**config.mk**
```make
export PLATFORM = asap7
export DESIGN_NAME = tinysat_multi
export DESIGN_NICKNAME = d
export VERILOG_FILES = /design/src/rtl/tinysat_multi.sv
export SDC_FILE = /design/constraint.sdc
export NUM_CORES = 1
export LEC_CHECK = 0
export BUFFER_PORTS_ARGS = -buffer_cell BUFx2_ASAP7_75t_R
export CORE_MARGIN = 1
export CORE_UTILIZATION = 65
export CORNER = TC
export DETAILED_ROUTE_END_ITERATION = 12
export PLACE_DENSITY = 0.83
export SETUP_SLACK_MARGIN = 15.0
export SKIP_LAST_GASP = 1
export SYNTH_ARGS = -nofsm -noshare
export SYNTH_HDL_FRONTEND = slang
export SYNTH_SLANG_ARGS = --single-unit
export TNS_END_PERCENT = 1
```
**constraint.sdc**
```tcl
# times in ps, capacitances in fF
create_clock -name clk -period 1690 [get_ports clk]
set_input_delay 422.5 -clock clk [delete_from_list [all_inputs] [get_ports clk]]
set_output_delay 422.5 -clock clk [all_outputs]
set_load 2 [all_outputs]
```
**src/rtl/tinysat_multi.sv**
```systemverilog
// rtl/tinysat_multi.sv - brute-force SAT engine: clause store, assignment sweep, solution handshake
// Optional feature macro SAT_ENUM_EN: enumerate every solution instead of stopping at the first.
module tinysat_multi #(
   parameter  int NVARS        = 8,
   parameter  int LOG2_CLAUSES = 5,
   parameter  int LITS         = 3,
   localparam int LIT_W        = $clog2(NVARS+1)+1
) (
   input  logic             clk,
   input  logic             reset,
   input  logic             load_valid,
   input  logic [LIT_W-1:0] load_lit,
   output logic             load_ready,
   input  logic             start,
   output logic             busy,
   output logic             sol_valid,
   output logic [NVARS-1:0] sol_x,
   input  logic             sol_ack,
   output logic             done,
   output logic             sat,
   output logic [NVARS:0]   sol_count
);

   localparam int IDX_W  = LIT_W-1;
   localparam int NCL    = 2**LOG2_CLAUSES;
   localparam int SLOT_W = (LITS > 1) ? $clog2(LITS) : 1;
   localparam logic [NVARS-1:0]  X_MAX     = '1;
   localparam logic [SLOT_W-1:0] SLOT_LAST = SLOT_W'(LITS-1);

   typedef enum logic [1:0] {IDLE, EVAL, REPORT, DONE} state_t;
   state_t state, state_nx;

   logic [LITS-1:0][LIT_W-1:0] clause_mem [NCL];
   logic [LOG2_CLAUSES-1:0]    wr_c, last_c, c;
   logic [SLOT_W-1:0]          wr_s;
   logic                       any_c;
   logic [NVARS-1:0]           x;
   logic                       wr_en;
   logic                       clause_true;
   logic                       clause_hit;

   assign load_ready = (state == IDLE);
   assign busy       = (state == EVAL) || (state == REPORT);
   assign sol_valid  = (state == REPORT);
   assign done       = (state == DONE);
   assign wr_en      = load_valid && load_ready;

   // Write pointer kept as {clause, slot}; clause wraps naturally at NCL.
   always_ff @(posedge clk) begin
      if (reset) begin
         wr_c   <= '0;
         wr_s   <= '0;
         last_c <= '0;
         any_c  <= 1'b0;
      end else if (wr_en) begin
         if (wr_s == SLOT_LAST) begin
            wr_s <= '0;
            wr_c <= wr_c + 1'b1;
         end else begin
            wr_s <= wr_s + 1'b1;
         end
         if (!any_c || (wr_c > last_c))
            last_c <= wr_c;
         any_c <= 1'b1;
      end
   end

   always_ff @(posedge clk) begin
      if (wr_en)
         clause_mem[wr_c][wr_s] <= load_lit;
   end

   // Index 0 and indices beyond NVARS never match, so they read as false.
   function automatic logic lit_true(input logic [LIT_W-1:0] lit, input logic [NVARS-1:0] xv);
      logic v;
      v = 1'b0;
      for (int i = 0; i < NVARS; i++)
         if (lit[IDX_W-1:0] == IDX_W'(i+1))
            v = xv[i] ^ lit[LIT_W-1];
      return v;
   endfunction

   always_comb begin
      clause_true = 1'b0;
      for (int s = 0; s < LITS; s++)
         clause_true = clause_true | lit_true(clause_mem[c][s], x);
   end

   // An empty formula is satisfied by every assignment.
   assign clause_hit = !any_c || (clause_true && (c == last_c));

   always_ff @(posedge clk) begin
      if (reset)
         state <= IDLE;
      else
         state <= state_nx;
   end

   always_comb begin
      state_nx = state;
      case (state)
         IDLE, DONE: begin
            if (start)
               state_nx = EVAL;
         end
         EVAL: begin
            if (clause_hit)
               state_nx = REPORT;
            else if (!clause_true && (x == X_MAX))
               state_nx = DONE;
         end
         REPORT: begin
            if (sol_ack) begin
`ifdef SAT_ENUM_EN
               state_nx = (x == X_MAX) ? DONE : EVAL;
`else
               state_nx = DONE;
`endif
            end
         end
         default: state_nx = IDLE;
      endcase
   end

   always_ff @(posedge clk) begin
      if (reset) begin
         x         <= '0;
         c         <= '0;
         sol_x     <= '0;
         sat       <= 1'b0;
         sol_count <= '0;
      end else begin
         case (state)
            IDLE, DONE: begin
               if (start) begin
                  x         <= '0;
                  c         <= '0;
                  sat       <= 1'b0;
                  sol_count <= '0;
               end
            end
            EVAL: begin
               if (clause_hit) begin
                  sol_x <= x;
                  sat   <= 1'b1;
               end else if (clause_true) begin
                  c <= c + 1'b1;
               end else if (x != X_MAX) begin
                  x <= x + 1'b1;
                  c <= '0;
               end
            end
            REPORT: begin
               if (sol_ack) begin
                  if (sol_count != '1)
                     sol_count <= sol_count + 1'b1;
`ifdef SAT_ENUM_EN
                  if (x != X_MAX) begin
                     x <= x + 1'b1;
                     c <= '0;
                  end
`endif
               end
            end
            default: ;
         endcase
      end
   end

endmodule

```
==> flow_metrics.env, run 1 <==
export IMPL_m2Wirelength_um=2800
export IMPL_period_needed_ps=837
export IMPL_setup_ws_ps=853
export IMPL_max_slew_margin_rel=0.0435
export IMPL_cts_htree_levels=1
export IMPL_leakagePower_nw=355
export IMPL_finalCritPeriodShare=0.495
export IMPL_yosysSeqAreaShare=0.414
export IMPL_hold_path_class="reg2reg"
export IMPL_combPwrFrac=0.183
export IMPL_final_area_um2=374
export IMPL_synth_most_common_cell="DFFHQNx1"
export IMPL_hold_depth=1
export IMPL_syn_area_per_cell_um2=0.124
export IMPL_synthTopCellsByCount="DFFHQNx1, AO21x1, NOR2x1"
export IMPL_cp_max_fo=78
export IMPL_arrival_ps=924
export IMPL_gp_congestion=0.597
export IMPL_rsz0062_at_grt="false"
export IMPL_postCtsSetupBuffers=0
export IMPL_synth_area_top_cells="DFFHQNx1, AO21x1, NOR2x1, NAND2x1, OA211x2"
export IMPL_insertion_delay_ps=104
export IMPL_routed_via_density=8.44
export IMPL_clock_sinks=531
export IMPL_internal_power_w=0.000600
export IMPL_cts_tree="built"
export IMPL_cp_end_kind="register"
export IMPL_wire_per_inst_um=2.59
export IMPL_worst_setup_hold_path_clk_slew_ps=19
export IMPL_dp_hpwl_um=4840
export IMPL_synth_warnings=1
export IMPL_ctsResizeCount=0
export IMPL_antenna_left=0
export IMPL_ys_async_sr_fraction=0
export IMPL_grt_use_total=0.135
export IMPL_die_area_um2=675
export IMPL_ir_worst_vdd_mv=1.19
export IMPL_seq_area_um2=155
export IMPL_multi_input_area_um2=188
export IMPL_area_delta_synth_final_pct=0.00374
export IMPL_ios=32
export IMPL_setup_violations=0
export IMPL_dr_pass1_iters=4
export IMPL_tightest_slew_ps=306
export IMPL_final_core_util=0.658
export IMPL_switching_share=0.269
export IMPL_coreArea_um2=568
export IMPL_die_x_um=26.0
export IMPL_initial_core_util=0.658
export IMPL_antenna_cells=0
export IMPL_layout_drive_gt1_share=0.159
export IMPL_synth_largest_area_cell="DFFHQNx1"
export IMPL_power_frac_seq=0.492
export IMPL_fmax_mhz=1190
export IMPL_cts_hold_fix_buffers=0
export IMPL_syn_inst=3004
export IMPL_cellPowerDensity_nw_per_um2=2190
export IMPL_die_y_um=26.0
export IMPL_fin_skew_ps=12.9
export IMPL_fin_nets=2823
export IMPL_drv_cap=0
export IMPL_placedCellCount=2959
export IMPL_ys_seq_elements=531
export IMPL_r2r_cells=14
export IMPL_outcome="completed"
export IMPL_cts_buffers=28
export IMPL_drt_wl_total_um=7800
export IMPL_finalNonFillerCells=3011
export IMPL_port_buffers=31
export IMPL_finalHoldViolations=0
export IMPL_place_area_um2=362
export IMPL_start_kind="register"
export IMPL_synth_distinct_cells=39
export IMPL_drc_errors=0
export IMPL_cp_required_ps=1777
export IMPL_worstSetupPathType="reg2reg"
export IMPL_cts_root_buf="BUFx8"
export IMPL_syn_nets=3014
export IMPL_num_rows=88
export IMPL_drtIter0Drc=658
export IMPL_wl_m4_um=948
export IMPL_place_ws_ps=861
export IMPL_nFillCells=2748
export IMPL_grt_pass1_vias=22500
export IMPL_synth_top_area_frac=0.414
export IMPL_grt_max_degree=137
export IMPL_clockBufferDepth=3
export IMPL_grt_overflow=0
export IMPL_wl_m3_um=3900
export IMPL_grt_pass1_wl_um=11900
export IMPL_ys_flop_type="DFFHQNx1"
export IMPL_tns_ps=0
export IMPL_p_clk_frac=0.325
export IMPL_p_switching_w=0.000220
export IMPL_via_count=25400
export IMPL_syn_area_um2=374
export IMPL_final_max_slew_viol_count=0
[state kept, by name (all words and copies together), names as in the netlist, 2 cells and up, named ones only]
| register | flops |
|---|---|
| c | 5 |
| sol_x | 8 |
| wr_s | 2 |
| last_c | 5 |
| clause_mem | 480 |
| sol_count | 9 |
| x | 8 |
| wr_c | 5 |
| state | 2 |
[placed cells by master, fill, tap and decap left out, drive strengths merged, types with 12 or more instances in the layout]
cell,count
OR3,73
OA211,186
OA21,51
AO33,43
OAI21,13
AND3,100
BUF,92
AOI21,14
NOR2,478
INV,230
AND4,32
AND2,35
OR4,34
XNOR2,16
AO21,497
NOR3,12
DFFHQN,531
NAND2,346
[per-layer routing]
layer	share of wire	GRT usage	vias up
M7	0	0	-
M6	0	0	0
M5	0.019	0.0186	0
M4	0.12	0.0233	128
M3	0.50	0.286	1744
M2	0.36	0.325	13900
M1	-	-	9694
[critical path: stages, from the launching register on]
cell and delay, ps:
DFFHQNx3 126, INVx5 81, BUFx6f 90, NAND2x1 18
AO33x2 45, OR4x1 44, AND4x1 45, OA21x2 32
OA211x2 31, OR4x1 36, OR5x1 64, OR3x1 48
OAI21x1 37, AND4x1 41, OA21x2 22
[stage by stage]
stage	hold WS [ps]	total power, W
2_1_floorplan	53.6	0.000549
3_3_place_gp	55.6	0.000562
3_5_place_dp	55.6	0.000565
4_1_cts	55.6	0.000819
5_1_grt	56.5	0.000834
6_report	55.6	0.000821
[power by group through the flow]
stage	sequential [W]	clock (W)	combinational (W)
2_1_floorplan	0.000415	0	0.000134
3_3_place_gp	0.000417	0	0.000145
3_5_place_dp	0.000417	0	0.000147
4_1_cts	0.000405	0.000266	0.000148
5_1_grt	0.000404	0.000276	0.000155
6_report	0.000404	0.000267	0.000150
[area by class of cell]
class / count / share of cell area
timing repair buffer: 47 / 0.0101
inverter: 224 / 0.0265
clock inverter: 7 / 0.00218
tap: 176 / 0.0137
clock buffer: 45 / 0.0296
sequential: 531 / 0.414
multi-input combinational: 1981 / 0.504
[logic make-up after synthesis]
kind of cell / after synthesis / synth area share
AO/OA/AOI/OAI: 832 / 0.226
XOR/XNOR: 17 / 0.00729
adder cells (fa/ha/maj): 2 / 0.000702
buffers and inverters: 492 / 0.0821
flip-flops: 531 / 0.414
AND/OR/NAND/NOR: 1130 / 0.270
[final timing paths]
check,start,end,slack (ps)
setup reg to reg,register,x[5],853
hold / removal,clause_mem[3][5],clause_mem[3][5],56
hold reg to reg,clause_mem[3][5],clause_mem[3][5],56
setup / recovery,register,x[5],853
(Power assumes the default switching activity.)
==> run 2: changes to the inputs <==
--- a/config.mk
+++ b/config.mk
@@ -7,10 +7,10 @@
 export LEC_CHECK = 0
 export BUFFER_PORTS_ARGS = -buffer_cell BUFx2_ASAP7_75t_R
 export CORE_MARGIN = 1
-export CORE_UTILIZATION = 65
+export CORE_UTILIZATION = 57
 export CORNER = TC
 export DETAILED_ROUTE_END_ITERATION = 12
-export PLACE_DENSITY = 0.83
+export PLACE_DENSITY = 0.77
 export SETUP_SLACK_MARGIN = 15.0
 export SKIP_LAST_GASP = 1
 export SYNTH_ARGS = -nofsm -noshare
==> constraint.sdc (replaced) <==
# times in ps, capacitances in fF
create_clock -name clk -period 770 [get_ports clk]
set_input_delay 192.5 -clock clk [delete_from_list [all_inputs] [get_ports clk]]
set_output_delay 192.5 -clock clk [all_outputs]
set_load 2 [all_outputs]
==> run 2 against run 1 <==
  * The run now ends with slew limit unresolved
  * First-iteration DRC count up 2.3%
  * Die area up 13%
  * Register-to-register slack worse by 830 ps
  * Non-clock buffer count up 18
  * Count of clock-buffer cells in the layout up 1
  * Clock skew up 2.7 ps
  * Critical endpoint is now state[1]
==> flow_metrics.env, run 2 (synthesized netlist as in run 1, its figures left out) <==
export IMPL_outcome="complete, but fails checks"
export IMPL_violations="slew limit"
export IMPL_num_rows=94
export IMPL_finalNonFillerCells=3091
export IMPL_dr_pass1_iters=4
export IMPL_cts_tree="built"
export IMPL_grt_use_total=0.121
export IMPL_tns_ps=0
export IMPL_drc_errors=0
export IMPL_cp_max_fo=106
export IMPL_grt_pass1_wl_um=12100
export IMPL_finalCritPeriodShare=0.969
export IMPL_fin_nets=2842
export IMPL_area_delta_synth_final_pct=1.57
export IMPL_layout_drive_gt1_share=0.165
export IMPL_wl_m3_um=3920
export IMPL_leakagePower_nw=364
export IMPL_placedCellCount=3037
export IMPL_die_area_um2=762
export IMPL_cellPowerDensity_nw_per_um2=4910
export IMPL_wl_m4_um=864
export IMPL_wire_per_inst_um=2.57
export IMPL_ios=32
export IMPL_grt_overflow=0
export IMPL_holdWs_ps=55.3
export IMPL_final_common_cell="DFFHQNx1"
export IMPL_cp_end_kind="register"
export IMPL_cts_root_buf="BUFx8"
export IMPL_worst_setup_hold_path_clk_slew_ps=17
export IMPL_power_total_w=0.00187
export IMPL_die_y_um=27.6
export IMPL_holdPathEnd="clause_mem[3][5]"
export IMPL_setup_violations=0
export IMPL_routed_via_density=8.22
export IMPL_reg2reg_slack_ps=24
export IMPL_grt_pass1_vias=22600
export IMPL_drt_wl_total_um=7960
export IMPL_antenna_cells=0
export IMPL_hold_depth=1
export IMPL_coreArea_um2=648
export IMPL_ir_worst_vdd_mv=2.12
export IMPL_period_needed_ps=746
export IMPL_cts_buffers=29
export IMPL_via_count=25400
export IMPL_cts_hold_fix_buffers=0
export IMPL_fin_skew_ps=15.6
export IMPL_finalHoldViolations=0
export IMPL_cpMaxStageDelayCell="OA211x2"
export IMPL_initial_core_util=0.577
export IMPL_worstSetupPathType="reg2reg"
export IMPL_final_cell_mix="DFFHQNx1, AO21x1, NOR2x1"
export IMPL_place_ws_ps=91.7
export IMPL_die_x_um=27.6
export IMPL_grt_max_degree=107
export IMPL_rsz0062_at_grt="false"
export IMPL_hold_path_class="reg2reg"
export IMPL_clock_sinks=531
export IMPL_m2Wirelength_um=2970
export IMPL_port_buffers=31
export IMPL_cp_required_ps=870
export IMPL_drtIter0Drc=673
export IMPL_r2r_cells=12
export IMPL_largestRegisters="clause_mem x480, sol_count x9"
export IMPL_arrival_ps=847
export IMPL_ctsResizeCount=0
export IMPL_postCtsSetupBuffers=0
export IMPL_gp_congestion=0.625
export IMPL_r2r_end="state[1]"
export IMPL_setup_ws_ps=23.6
export IMPL_registers_top_by_ff_count="clause_mem"
export IMPL_drv_cap=0
export IMPL_dp_hpwl_um=5140
export IMPL_clockBufferDepth=3
export IMPL_cts_htree_levels=1
export IMPL_fmax_mhz=1340
export IMPL_start_kind="register"
export IMPL_crit_chain="BUFx10, OA211x2, OR4x1, AO22x1, AOI221x1, XOR2x2, AO32x1, OR5x1, OR3x1, OAI21x1, AOI211x1, OA21x2"
export IMPL_insertion_delay_ps=107
export IMPL_largest_reg_flops=480
export IMPL_final_max_slew_viol_count=32
export IMPL_antenna_left=0
export IMPL_cpPeakStageDelay_ps=89
export IMPL_max_slew_margin_rel=-0.0387
export IMPL_tightest_slew_ps=332
export IMPL_min_delay_start="clause_mem[3][5]"
## run 2: cell count changes in the layout (fill, tap and decap cells not counted), sizes merged
| cell | before | now |
|---|---|---|
| BUF | 92 | 111 |
| INV | 230 | 231 |
## run 2: power by group
part | leakage (nW) | switching (W) | internal (W)
combinational | 230 | 0.000176 | 0.000155
sequential | 113 | 0.0000240 | 0.000862
clock | 20.8 | 0.000298 | 0.000350
## run 2: per-layer routing
layer  vias up  part of all wire  GRT usage
M1        9733                 -          -
M2       13900              0.37      0.298
M3        1616              0.49      0.252
M4         141              0.11     0.0178
M5           2             0.025     0.0202
M6           2                 0  0.0000811
M7           -            0.0010    0.00124
## run 2: final cells by class
type / instances / area, µm²
multi-input combinational: 1981 / 188
sequential: 531 / 155
fill: 3239 / 268
inverter: 224 / 9.90
timing repair buffer: 65 / 6.05
tap: 236 / 6.88
clock inverter: 8 / 1.18
clock buffer: 46 / 12.5
## run 2: worst max-delay path by stage
stage                           to  slack [ps]  cells after the start
after floorplan               x[6]         194                     15
after global placement        x[3]          99                     13
after detailed placement      x[6]          92                     13
after CTS                 state[1]          94                     13
after global routing      state[1]          44                     12
final                     state[1]          24                     12
## run 2: worst max-delay path: cells and delay by family (launching register included)
family | cells | cell delay [ps]
flops | 1 | 86
xor+xnor | 1 | 42
compound gates | 7 | 319
simple gates | 3 | 148
buf+inv | 1 | 41
## run 2: metrics by stage
step | utilization | cell area [µm²]
global route | 0.586 | 380
finish | 0.586 | 380
floorplan | - | 374
global placement | 0.565 | 366
detailed placement | 0.565 | 366
CTS | 0.586 | 380
==> run 3: changes to the inputs <==
--- a/config.mk
+++ b/config.mk
@@ -7,10 +7,11 @@
 export LEC_CHECK = 0
 export BUFFER_PORTS_ARGS = -buffer_cell BUFx2_ASAP7_75t_R
 export CORE_MARGIN = 1
-export CORE_UTILIZATION = 57
+export CORE_UTILIZATION = 40
 export CORNER = TC
 export DETAILED_ROUTE_END_ITERATION = 12
-export PLACE_DENSITY = 0.77
+export PLACE_DENSITY = 0.58
+export RECOVER_POWER = 25
 export SETUP_SLACK_MARGIN = 15.0
 export SKIP_LAST_GASP = 1
 export SYNTH_ARGS = -nofsm -noshare
==> run 3 against run 2 <==
  * The flow now finishes without violations
  * Power is 1.3% higher
  * Die area increased by 39%
  * Worst hold slack better by 0.80 ps
  * Clock power rose by 3%
  * Count of clock-buffer cells in the layout decreased by 2
  * Setup slack improved by 41 ps
  * Final cell count increased by 1.6%
==> flow_metrics.env, run 3 (synthesized netlist as in run 1, its figures left out) <==
export IMPL_layout_drive_gt1_share=0.166
export IMPL_finalCritPeriodShare=0.916
export IMPL_antenna_cells=0
export IMPL_final_common_cell="DFFHQNx1"
export IMPL_fmax_mhz=1420
export IMPL_grt_pass1_vias=22400
export IMPL_fin_skew_ps=13.1
export IMPL_grt_overflow=0
export IMPL_cts_tree="built"
export IMPL_clock_sinks=531
export IMPL_die_y_um=32.6
export IMPL_grt_pass1_wl_um=12900
export IMPL_period_needed_ps=706
export IMPL_final_core_util=0.414
export IMPL_routed_via_density=8.02
export IMPL_coreArea_um2=923
export IMPL_die_x_um=32.6
export IMPL_registers_top_by_ff_count="clause_mem"
export IMPL_port_buffers=31
export IMPL_power_total_w=0.00189
export IMPL_tns_ps=0
export IMPL_hold_path_class="reg2reg"
export IMPL_outcome="completed"
export IMPL_worst_setup_hold_path_clk_slew_ps=20
export IMPL_largestRegisters="clause_mem x480, sol_count x9"
export IMPL_cts_hold_fix_buffers=0
export IMPL_dr_pass1_iters=4
export IMPL_worstSetupPathType="reg2reg"
export IMPL_postCtsSetupBuffers=0
export IMPL_antenna_left=0
export IMPL_arrival_ps=790
export IMPL_start_kind="register"
export IMPL_final_area_um2=382
export IMPL_drv_cap=0
export IMPL_area_delta_synth_final_pct=2.20
export IMPL_cp_required_ps=855
export IMPL_drtIter0Drc=642
export IMPL_die_area_um2=1060
export IMPL_fin_nets=2848
export IMPL_gp_congestion=0.579
export IMPL_ios=32
export IMPL_cts_buffers=30
export IMPL_rsz0062_at_grt="false"
export IMPL_cts_root_buf="BUFx8"
export IMPL_cts_htree_levels=1
export IMPL_largest_reg_flops=480
export IMPL_max_slew_margin_rel=0.228
export IMPL_ir_worst_vdd_mv=2.15
export IMPL_wire_per_inst_um=2.77
export IMPL_drt_wl_total_um=8710
export IMPL_cp_max_fo=57
export IMPL_finalHoldViolations=0
export IMPL_grt_max_degree=71
export IMPL_setup_violations=0
export IMPL_final_cell_mix="DFFHQNx1, AO21x1, NOR2x1"
export IMPL_tightest_slew_ps=247
export IMPL_final_max_slew_viol_count=0
export IMPL_num_rows=112
export IMPL_drc_errors=0
export IMPL_clockBufferDepth=3
export IMPL_initial_core_util=0.405
export IMPL_place_area_um2=368
export IMPL_insertion_delay_ps=105
export IMPL_grt_use_total=0.0950
export IMPL_via_count=25200
export IMPL_dp_hpwl_um=5620
export IMPL_cp_end_kind="register"
export IMPL_leakagePower_nw=366
export IMPL_cellPowerDensity_nw_per_um2=4940
export IMPL_ctsResizeCount=0
-- run 3: final cells by class --
cell class / instances / area, µm²
Sequential cell: 531 / 155
Timing Repair Buffer: 70 / 6.65
Tap cell: 281 / 8.19
Fill cell: 4435 / 540
Clock inverter: 11 / 1.18
Clock buffer: 44 / 13.0
Inverter: 224 / 9.90
Multi-Input combinational cell: 1981 / 188
-- run 3: final timing paths --
| kind | from | endpoint | slack [ps] | depth (start not counted) |
|---|---|---|---|---|
| min reg2reg | clause_mem[3][5] | clause_mem[3][5] | 56 | 1 |
| max reg2reg | register | x[6] | 64 | 14 |
| min | clause_mem[3][5] | clause_mem[3][5] | 56 | 1 |
| max | register | x[6] | 64 | 14 |
-- run 3: where the power goes --
group	leakage, nW	switching, W	internal, W
Combinational	231	0.000180	0.000155
Sequential	113	0.0000241	0.000863
Clock	21.6	0.000301	0.000367
-- run 3: metrics by stage --
stage,hold WS (ps),std cells,setup WS [ps]
2_1_floorplan,53.6,3004,194
3_3_place_gp,55.8,3087,103
3_5_place_dp,55.5,3087,99.5
4_1_cts,56.2,3142,89.9
5_1_grt,58.1,3142,63.5
6_report,56.1,3142,64.4
-- run 3: critical path, cell delays in order (launching register included) --
cell	delay, ps
DFFHQNx3	98
BUFx10	45
BUFx3	51
NAND2x1	15
AO33x2	31
OR4x1	22
AND4x1	72
XNOR2x2	49
AND4x1	19
OR4x1	37
OR5x1	61
OR3x1	47
OAI21x1	38
AND4x1	41
OA21x2	23
-- run 3: metal layers --
metal	wire length, µm	vias to the layer above	share of wire	track usage
M1	-	9745	-	-
M2	3590	14100	0.41	0.235
M3	4280	1236	0.49	0.197
M6	2	0	0.00023	0
M7	0	-	0	0
M5	157	2	0.018	0.0126
M4	682	110	0.078	0.0151
